<file path="config.mk">
export PLATFORM = asap7
export DESIGN_NAME = issue_unit
export DESIGN_NICKNAME = d
export VERILOG_FILES = /design/src/rtl/issue_unit.sv
export SDC_FILE = /design/constraint.sdc
export NUM_CORES = 1
export LEC_CHECK = 0
export BUFFER_PORTS_ARGS = -buffer_cell BUFx2_ASAP7_75t_R
export CAP_MARGIN = 20
export CELL_PAD_IN_SITES_DETAIL_PLACEMENT = 1
export CELL_PAD_IN_SITES_GLOBAL_PLACEMENT = 2
export CORE_MARGIN = 2
export CORE_UTILIZATION = 35
export CORNER = BC
export CTS_CLUSTER_SIZE = 12
export DETAILED_ROUTE_END_ITERATION = 10
export PLACE_DENSITY_LB_ADDON = 0.1
export SYNTH_ARGS = -nofsm -noshare
export SYNTH_HDL_FRONTEND = slang
export SYNTH_SLANG_ARGS = --single-unit
</file>
<file path="constraint.sdc">
# times in ps, capacitances in fF
create_clock -name clk -period 760 [get_ports clk]
set_input_delay 152 -clock clk [delete_from_list [all_inputs] [get_ports clk]]
set_output_delay 152 -clock clk [all_outputs]
set_load 1 [all_outputs]
</file>
<file path="src/rtl/issue_unit.sv">
// ---------------------------------------------------------------------------
// issue_unit
//   Per-SM issue arbiter sitting at the consumer end of the IBuffer issue
//   handshake. Each cycle it picks at most one requesting warp for issue to
//   the Operand Collector and, independently, at most one warp for release to
//   the RAU. Both picks are round-robin. It also tracks per-warp
//   branch-pending and exited state, so a warp cannot issue past an
//   unresolved BEQ/BLT and cannot issue again after EXIT until the RAU
//   restarts it.
//
// Handshake: req_IB_IU[w] / exit_req_IB_IU[w] are the per-warp valids and
//   grt_IU_IB[w] / exit_grt_IU_IB[w] are the matching readies. A transfer
//   happens in the cycle where both are high. Grants are combinational from
//   the requests and the current state, and a valid may drop at any time.
//
// Ports
//   clk, rst                   clock, synchronous active-high reset
//   req_IB_IU      [N]         per-warp issue request
//   grt_IU_IB      [N]         one-hot/zero issue grant
//   exit_req_IB_IU [N]         per-warp exit request
//   exit_grt_IU_IB [N]         one-hot/zero exit grant
//   BEQ_IB_OC, BLT_IB_OC       granted instruction is a conditional branch
//   OC_full_OC_IU              Operand Collector full, blocks issue grants
//   br_resolve_valid_SIMT_IU   a branch has been resolved this cycle
//   br_resolve_warpID_SIMT_IU  warp whose branch is resolved
//   warp_start_RAU_IU [N]      RAU (re)starts a warp, clears exited/br_pend
//   issue_count_IU [32]        saturating issued-instruction counter
// ---------------------------------------------------------------------------
module issue_unit #(
  parameter int NUM_WARPS    = 8,
  parameter int LOGNUM_WARPS = $clog2(NUM_WARPS)
) (
  input  logic                    clk,
  input  logic                    rst,
  input  logic [NUM_WARPS-1:0]    req_IB_IU,
  output logic [NUM_WARPS-1:0]    grt_IU_IB,
  input  logic [NUM_WARPS-1:0]    exit_req_IB_IU,
  output logic [NUM_WARPS-1:0]    exit_grt_IU_IB,
  input  logic                    BEQ_IB_OC,
  input  logic                    BLT_IB_OC,
  input  logic                    OC_full_OC_IU,
  input  logic                    br_resolve_valid_SIMT_IU,
  input  logic [LOGNUM_WARPS-1:0] br_resolve_warpID_SIMT_IU,
  input  logic [NUM_WARPS-1:0]    warp_start_RAU_IU,
  output logic [31:0]             issue_count_IU
);

  // State
  logic [LOGNUM_WARPS-1:0] rr_ptr;
  logic [LOGNUM_WARPS-1:0] exit_ptr;
  logic [NUM_WARPS-1:0]    br_pend;
  logic [NUM_WARPS-1:0]    exited;
  logic [31:0]             issue_count;

  // Next state
  logic [LOGNUM_WARPS-1:0] rr_ptr_nxt;
  logic [LOGNUM_WARPS-1:0] exit_ptr_nxt;
  logic [NUM_WARPS-1:0]    br_pend_nxt;
  logic [NUM_WARPS-1:0]    exited_nxt;
  logic [31:0]             issue_count_nxt;

  // Arbitration
  logic [NUM_WARPS-1:0]    elig;
  logic [NUM_WARPS-1:0]    exit_elig;
  logic [NUM_WARPS-1:0]    grt;
  logic [NUM_WARPS-1:0]    exit_grt;
  logic                    grt_any;
  logic                    exit_any;
  logic [LOGNUM_WARPS-1:0] grt_id;
  logic [LOGNUM_WARPS-1:0] exit_id;

  // -------------------------------------------------------------------------
  // Issue pick: scan rr_ptr, rr_ptr+1, ... The index sum is LOGNUM_WARPS bits
  // wide, so the wrap modulo NUM_WARPS comes for free (NUM_WARPS is 2^k).
  // Grants are suppressed during reset.
  // -------------------------------------------------------------------------
  always_comb begin : issue_pick
    grt     = '0;
    grt_any = 1'b0;
    grt_id  = '0;
    if (rst || OC_full_OC_IU) elig = '0;
    else                      elig = req_IB_IU & ~br_pend & ~exited;
    for (int i = 0; i < NUM_WARPS; i++) begin
      if (!grt_any && elig[rr_ptr + LOGNUM_WARPS'(i)]) begin
        grt_any = 1'b1;
        grt_id  = rr_ptr + LOGNUM_WARPS'(i);
      end
    end
    if (grt_any) grt[grt_id] = 1'b1;
  end

  // -------------------------------------------------------------------------
  // Exit pick: same scan from exit_ptr. Masking with the issue grant keeps a
  // warp from being issue- and exit-granted in the same cycle. OC_full does
  // not apply here.
  // -------------------------------------------------------------------------
  always_comb begin : exit_pick
    exit_grt = '0;
    exit_any = 1'b0;
    exit_id  = '0;
    if (rst) exit_elig = '0;
    else     exit_elig = exit_req_IB_IU & ~exited & ~br_pend & ~grt;
    for (int i = 0; i < NUM_WARPS; i++) begin
      if (!exit_any && exit_elig[exit_ptr + LOGNUM_WARPS'(i)]) begin
        exit_any = 1'b1;
        exit_id  = exit_ptr + LOGNUM_WARPS'(i);
      end
    end
    if (exit_any) exit_grt[exit_id] = 1'b1;
  end

  // -------------------------------------------------------------------------
  // Next-state logic.
  // br_pend priority (lowest to highest): resolve clear, branch set, restart
  // clear. A resolve for a non-pending warp is a harmless no-op.
  // exited: restart clear beats a same-cycle exit grant.
  // -------------------------------------------------------------------------
  always_comb begin : next_state
    br_pend_nxt = br_pend;
    if (br_resolve_valid_SIMT_IU)
      br_pend_nxt[br_resolve_warpID_SIMT_IU] = 1'b0;
    if (grt_any && (BEQ_IB_OC || BLT_IB_OC))
      br_pend_nxt[grt_id] = 1'b1;
    br_pend_nxt = br_pend_nxt & ~warp_start_RAU_IU;

    exited_nxt = (exited | exit_grt) & ~warp_start_RAU_IU;

    rr_ptr_nxt   = grt_any  ? grt_id  + LOGNUM_WARPS'(1) : rr_ptr;
    exit_ptr_nxt = exit_any ? exit_id + LOGNUM_WARPS'(1) : exit_ptr;

    if (grt_any && (issue_count != 32'hFFFF_FFFF))
      issue_count_nxt = issue_count + 32'd1;
    else
      issue_count_nxt = issue_count;
  end

  // -------------------------------------------------------------------------
  // State registers
  // -------------------------------------------------------------------------
  always_ff @(posedge clk) begin : state_reg
    if (rst) begin
      rr_ptr      <= '0;
      exit_ptr    <= '0;
      br_pend     <= '0;
      exited      <= '0;
      issue_count <= '0;
    end else begin
      rr_ptr      <= rr_ptr_nxt;
      exit_ptr    <= exit_ptr_nxt;
      br_pend     <= br_pend_nxt;
      exited      <= exited_nxt;
      issue_count <= issue_count_nxt;
    end
  end

  // -------------------------------------------------------------------------
  // Outputs. The counter reads zero for the whole reset window, including the
  // first cycle before the synchronous clear lands.
  // -------------------------------------------------------------------------
  always_comb begin : outputs
    grt_IU_IB      = grt;
    exit_grt_IU_IB = exit_grt;
    issue_count_IU = rst ? 32'd0 : issue_count;
  end

  // Grant invariants
  always_ff @(posedge clk) begin : invariants
    if (!rst) begin
      assert ($onehot0(grt_IU_IB))
        else $error("issue grant not one-hot: %b", grt_IU_IB);
      assert ($onehot0(exit_grt_IU_IB))
        else $error("exit grant not one-hot: %b", exit_grt_IU_IB);
      assert ((grt_IU_IB & exit_grt_IU_IB) == '0)
        else $error("issue and exit grant overlap: %b %b", grt_IU_IB, exit_grt_IU_IB);
      assert ((grt_IU_IB & ~req_IB_IU) == '0)
        else $error("issue grant without request: %b %b", grt_IU_IB, req_IB_IU);
    end
  end

endmodule
</file>
==> key figures, run 1 <==
Power
  • Logic pwr share: 83.5%
  • Power share of the clock group: 4.1%
  • Max IR drop VDD: 0.00429 V
  • Sw power: 624 µW
  • Sequential Power Share: 12.4%
  • Total power per unit cell area: 16100 mW/mm²
  • Int Power: 800 µW
  • Switching share of power: 43.8%
  • Leakage: 0.0610 µW

Place
  • Placer Congestion: 0.580
  • I/O Buffers: 80
  • Pre-CTS setup slack: -28.2 ps
  • Final HPWL DP: 1710 µm

Finish
  • Area delta synth->final: 24.3%
  • Core Util, Final: 44.4%
  • Final Net Count: 788
  • Ant. Diodes: 0
  • Fraction of layout cells with a size suffix above 1: 46.7%

Worst setup path
  • Setup crit start: OC_full_OC_IU
  • Worst Path Max Fanout: 6
  • CP required: 608 ps
  • FF-to-FF Start: rr_ptr[0]
  • Slowest-stage cell, CP: OA211x2
  • Number of cells on the worst reg-to-reg path: 20
  • Setup crit start kind: primary input
  • Worst Setup End Kind: output port
  • CP cell instances: BUFx12f -> NOR2x2 -> BUFx6f -> AND4x1 -> OR3x1 -> OA211x2 -> OR4x1 -> OR4x1 -> OA211x2 -> OR3x1 -> OA211x2 -> OR3x1 -> AO21x2 -> AOI22x1 -> BUFx3 -> OAI21x1 -> AO221x1 -> OA21x2 -> OR4x1 -> INVx1 -> BUFx3
  • CP peak stage delay: 32 ps
  • Worst endpoint data arrival time: 615 ps
  • Critical path type: in -> out

Floorplanning
  • Initial Util: 35.7%
  • Rows: 52
  • Core Area: 199 µm²
  • Chip Width: 18.3 µm
  • Die H: 18.3 µm
  • Die Area: 334 µm²
  • Ports: 81

Clock tree
  • Hold_buf cts: 0
  • CTS tree: built
  • Root buf cell: BUFx4
  • Worst-path clk slew: 24 ps
  • H-tree depth: 2
  • Max clock buf depth: 2
  • Clk Latency, worst-skew pair: 46 ps
  • Clock Sinks: 54
  • CTS Buf Count: 5

STA
  • Setup violations, final: 8
  • RSZ-0062 raised after global routing: true
  • Total negative slack: -44.9 ps
  • Worst-margin pin slew: 168 ps
  • Worst slew margin: 47.4%
  • Slew Viols, Final: 0
  • Final WS setup: -7.45 ps
  • Max Freq: 1300 MHz
  • Final Hold Vio Count: 0
  • Final period util: 101%
  • Final min period: 767 ps
  • Setup clock skew after layout: 3.72 ps

Synthesis
  • Dominant cell type by area after synthesis: DFFHQNx1
  • Yosys warnings: 1
  • Adder-cell share of the synthesized area: 0%
  • Post-Syn Nets: 633
  • Ys async rst share: 0%
  • Largest family of logic cells by synthesized area: simple AND/OR/NAND/NOR gates
  • Share of the synthesized area in the top cell type: 22.1%
  • Compound-cell area share of the yosys netlist: 27.5%
  • Seq/Total Area, Yosys: 22.1%
  • Simple-gate portion of the synthesized area: 38.5%
  • Cell area after synthesis: 71.2 µm²
  • Most used DFF post-synth: DFFHQNx1
  • Cell count after synthesis: 600
  • XOR/XNOR Fraction of Synth Area: 5.18%
  • Synthesized flop and latch total: 54
  • Synth unique cells: 45
  • Largest cells by area after synthesis: DFFHQNx1 22%, NOR2x1 7.0%, AND2x2 5.2%
  • Synth Area per Inst: 0.119 µm²

Global routing
  • Largest net degree at the start of global routing: 49
  • Global-route wire length before repair: 3310 µm
  • Gr usage total: 7.44%
  • Total grt overflow: 0
  • Vias in the first global route: 6123

Drt
  • DRT Pass-1 Iters: 4
  • # DRC: 0
  • Wirelength, routed: 2110 µm
  • M4 Wirelength: 166 µm
  • DRT iter0 DRCs: 141
  • Via total after detailed routing: 6410
  • Final ANT Viol Nets: 0
  • M2 wire length: 873 µm
  • Drt wl/cell: 2.45 µm
  • Vias/cell: 7.45
  • Detail Route M3 WL: 1030 µm

Min path
  • Worst Min Path Start: exited[4]
  • Hold WC Path Type: reg -> reg
  • Worst hold stages: 1

Run status
  • Outcome: finished with violations
  • Failing checks: negative setup slack

Run
  • MaxCap Viol Count: 0
power groups by stage:
stage                     combinational [µW]  clock [µW]  sequential, µW
final                                   1190        57.9             177
after global routing                    1240        61.8             179
after CTS                               1160        58.7             178
after detailed placement                1100           0             182
after global placement                  1100           0             182
after floorplan                          806           0             167
state kept, by name, indices dropped and copies added, names as in the netlist:
name,cells
rr_ptr,3
exit_ptr,3
br_pend,8
exited,8
issue_count,32
metrics by stage:
stage	cell area (µm²)	total power (µW)	hold slack (ps)	std cells
5_1_grt	88.5	1480	42.8	860
3_5_place_dp	84.9	1280	40.1	836
3_3_place_gp	84.9	1280	40.4	836
6_report	88.5	1420	41.0	860
4_1_cts	87.8	1390	41.3	854
2_1_floorplan	71.2	973	38.4	600
worst max-delay path, delay by kind of cell:
family / cells / cell delay, ps
AO/OA/AOI/OAI: 8 / 192
buffers and inverters: 5 / 66
AND/OR/NAND/NOR: 8 / 199
worst paths after layout:
| path | slack [ps] | endpoint |
|---|---|---|
| max | -7 | exit_grt_IU_IB[0] |
| min | 41 | exited[4] |
| max reg2reg | 185 | exited[6] |
| min reg2reg | 41 | exited[4] |
cells in the final DEF (no fill, tap or decap), types with 12 or more instances in the layout:
| cell type | Yosys | final |
|---|---|---|
| NAND2x1 | 25 | 25 |
| OR3x1 | 35 | 34 |
| BUFx2 | 25 | 73 |
| OA211x2 | 24 | 24 |
| OR2x2 | 22 | 22 |
| AO21x1 | 30 | 28 |
| OR4x1 | 21 | 21 |
| XNOR2x2 | 14 | 14 |
| AO32x1 | 19 | 15 |
| BUFx3 | 2 | 99 |
| AND4x1 | 14 | 12 |
| DFFHQNx1 | 54 | 54 |
| OA21x2 | 18 | 18 |
| INVx1 | 46 | 46 |
| OAI21x1 | 15 | 15 |
| NOR2x1 | 57 | 57 |
| AND3x1 | 37 | 37 |
| AND2x2 | 42 | 42 |
cell usage after synthesis (6+ instances only):
cell      number
BUFx2         25
NOR3x1         6
OR4x1         21
DFFHQNx1      54
NOR2x1        57
OA21x2        18
AND4x1        14
NAND2x1       25
AND2x2        42
OR3x1         35
XNOR2x2       14
AO221x1       11
OR2x2         22
AND3x1        37
OAI21x1       15
AO32x1        19
AND5x1        11
AOI211x1       6
AO21x1        30
OA211x2       24
XOR2x2         9
AOI21x1        7
INVx1         46
AOI22x1       11
routing by layer:
layer  vias up  share of wire [%]  GRT usage (%)
M7           -                  0              0
M1        2513                  -              -
M4          47                7.9           2.06
M6           0                  0              0
M5           0                1.9           1.24
M3         321                 49           15.4
M2        3529                 41           17.1
logic make-up (layout without fill, tap and decap cells):
logic type                after synthesis  after routing
xor gates and xnor gates               23             23
buffers and inverters                  78            233
AOI/OAI and AO/OA                     159            159
DFF                                    54             54
and+or+nand+nor                       286            287
what timing repair did:
item | 4_1_cts | 5_1_grt
gates cloned | 1 | 0
resized for setup | 24 | 5
setup buffers | 9 | 6
pin swaps | 32 | 19
endpoints found under the setup margin | 8 | 8
area by class of cell:
cell class / count / area [µm²]
flip-flops and latches: 54 / 15.7
well taps: 104 / 3.03
multi-input cells: 469 / 51.5
inverters: 46 / 2.01
fillers: 1364 / 111
clock buffers: 5 / 0.510
repair buffers: 179 / 15.2
clock inverters: 3 / 0.496
(Power assumes the default switching activity.)
==> run 2: changes to the inputs <==
--- a/config.mk
+++ b/config.mk
@@ -15,6 +15,7 @@
 export CTS_CLUSTER_SIZE = 12
 export DETAILED_ROUTE_END_ITERATION = 10
 export PLACE_DENSITY_LB_ADDON = 0.1
+export SKIP_LAST_GASP = 1
 export SYNTH_ARGS = -nofsm -noshare
 export SYNTH_HDL_FRONTEND = slang
 export SYNTH_SLANG_ARGS = --single-unit
==> constraint.sdc (replaced) <==
# times in ps, capacitances in fF
create_clock -name clk -period 760 [get_ports clk]
set_input_delay 114 -clock clk [delete_from_list [all_inputs] [get_ports clk]]
set_output_delay 114 -clock clk [all_outputs]
set_load 1 [all_outputs]
==> run 2 against run 1 <==
Net effect:
- the flow now finishes without violations
- clock skew is 0.34 ps higher
- die area is the same
- count of clock-buffer cells in the layout is 1 higher
- wire length down 3.6%
- final cell count decreased by 10%
- fmax rose by 3.1%
- sequential share of layout area rose by 2.0 points
- hold slack worse by 0.069 ps
- sequential power barely moved
- utilization down 4.5 points
- final area decreased by 10%
- non-clock buffer count down 85
- highest routed layer unchanged
==> key figures, run 2 (synthesized netlist as in run 1, its figures left out) <==
Floorplanning
  • Ports: 81
  • Initial Util: 35.7%
  • Rows: 52
  • Chip Width: 18.3 µm
  • Core Area: 199 µm²
  • Die Area: 334 µm²
  • Die H: 18.3 µm

Clock tree
  • Clk Latency, worst-skew pair: 46 ps
  • Worst-path clk slew: 23 ps
  • CTS tree: built
  • Root buf cell: BUFx4
  • Clock Sinks: 54
  • Hold_buf cts: 0
  • Max clock buf depth: 2
  • CTS Buf Count: 5
  • H-tree depth: 2

STA
  • Final period util: 97.9%
  • Slew Viols, Final: 0
  • Setup violations, final: 0
  • Total negative slack: 0 ps
  • RSZ-0062 raised after global routing: false
  • Final min period: 744 ps
  • Worst slew margin: 47.4%
  • Setup clock skew after layout: 4.06 ps
  • Final Hold Vio Count: 0
  • Worst-margin pin slew: 168 ps
  • Max Freq: 1340 MHz

Worst setup path
  • Critical path type: in -> out
  • Worst Path Max Fanout: 10
  • FF-to-FF Start: rr_ptr[1]
  • Slowest-stage cell, CP: OR3x1
  • Reg-to-reg setup timing slack: 189 ps
  • CP required: 646 ps
  • CP peak stage delay: 42 ps
  • Number of cells on the worst reg-to-reg path: 18
  • Worst endpoint data arrival time: 630 ps
  • Setup crit start kind: primary input
  • CP cell instances: BUFx2 -> NOR2x2 -> AND5x1 -> OR2x2 -> AO32x1 -> NOR3x1 -> AND5x2 -> AO32x1 -> OR3x1 -> OA211x2 -> OR3x1 -> AO21x1 -> AOI22x1 -> AND4x2 -> AO221x1 -> OA21x2 -> AND3x2 -> BUFx2
  • Worst Setup End Kind: output port
  • Worst R2R End: exited[5]

Global routing
  • Vias in the first global route: 5657
  • Global-route wire length before repair: 3110 µm
  • Total grt overflow: 0
  • Largest net degree at the start of global routing: 49
  • Gr usage total: 7.07%

Power
  • Total power per unit cell area: 14800 mW/mm²
  • Max IR drop VDD: 0.00347 V
  • Leakage: 0.0519 µW

Finish
  • Number of flip-flops in the largest register: 32
  • Non-filler instance count after layout: 774
  • Largest registers: issue_count: 32 flops, br_pend: 8 flops, exited: 8 flops
  • Most frequent cells in the layout: 80 x BUFx2, 57 x NOR2x1, 53 x DFFHQNx1
  • Multi-input logic area: 50.7 µm²
  • Most common cell after layout, fill and taps aside: BUFx2
  • Final Net Count: 702
  • Core Util, Final: 39.9%
  • Ant. Diodes: 0
  • FILL cells: 1294
  • Post-route cell area: 79.6 µm²
  • Fraction of layout cells with a size suffix above 1: 38.1%
  • Top reg by flops: issue_count
  • Reg area: 15.8 µm²
  • Area delta synth->final: 11.8%

Place
  • Final HPWL DP: 1620 µm
  • Post-DP Area: 77.9 µm²
  • Inst Count DP: 758
  • Placer Congestion: 0.572
  • I/O Buffers: 80

Drt
  • Detail Route M3 WL: 985 µm
  • Via total after detailed routing: 6029
  • M2 wire length: 839 µm
  • Wirelength, routed: 2030 µm
  • Drt wl/cell: 2.63 µm
  • DRT iter0 DRCs: 170
  • Vias/cell: 7.79
  • Final ANT Viol Nets: 0
  • # DRC: 0
  • M4 Wirelength: 164 µm
  • DRT Pass-1 Iters: 3

Run
  • MaxCap Viol Count: 0

Run status
  • Outcome: completed

Min path
  • Hold WC Path Type: reg -> reg
  • Worst hold stages: 1
  • Min-Delay Endpoint: exited[4]
  • Worst Min Path Start: exited[4]
## run 2: per-stage QoR
step / total power (µW) / worst slack [ps] / hold WS [ps]
after floorplan: 973 / 94.1 / 38.4
after global placement: 1100 / 24.9 / 41.7
after detailed placement: 1100 / 17.4 / 40.7
after CTS: 1160 / 4.02 / 41.7
after global routing: 1220 / 1.82 / 43.6
final: 1180 / 15.6 / 40.9
## run 2: worst max path at each step
stage	cells past startpoint	end	from	slack, ps
after CTS	17	exit_grt_IU_IB[5]	rr_ptr[1]	4
after global routing	18	exit_grt_IU_IB[5]	rst	2
after detailed placement	18	exit_grt_IU_IB[5]	rst	17
final	18	exit_grt_IU_IB[5]	rst	16
after floorplan	21	exit_grt_IU_IB[0]	OC_full_OC_IU	94
after global placement	18	exit_grt_IU_IB[5]	rst	25
## run 2: area by class of cell
class | instances | share of cell area, %
Clock buffer | 6 | 0.934
Tap cell | 104 | 3.81
Timing Repair Buffer | 94 | 8.94
Sequential cell | 54 | 19.8
Inverter | 46 | 2.53
Clock inverter | 2 | 0.238
Multi-Input combinational cell | 468 | 63.7
## run 2: timing repair
action | CTS | global route
resized for setup | 0 | 1
setup endpoints to repair | 0 | 7
setup buffers | 0 | 8
## run 2: power by group
part	total (µW)	leakage (µW)	internal [µW]	switching (µW)
Sequential	177	0.00889	146	31.0
Clock	64.2	0.000756	26.9	37.3
Combinational	935	0.0423	439	495
## run 2: layer usage
metal / share of wire, % / global-route usage [%]
M2: 41 / 15.9
M3: 48 / 14.3
M4: 8.1 / 2.51
M5: 2.2 / 1.33
M6: 0 / 0
M7: 0 / 0
## run 2: critical path, delay by kind of cell
kind,cells,cell delay [ps]
AO/OA/AOI/OAI,7,207
buffers and inverters,2,32
AND/OR/NAND/NOR,9,267
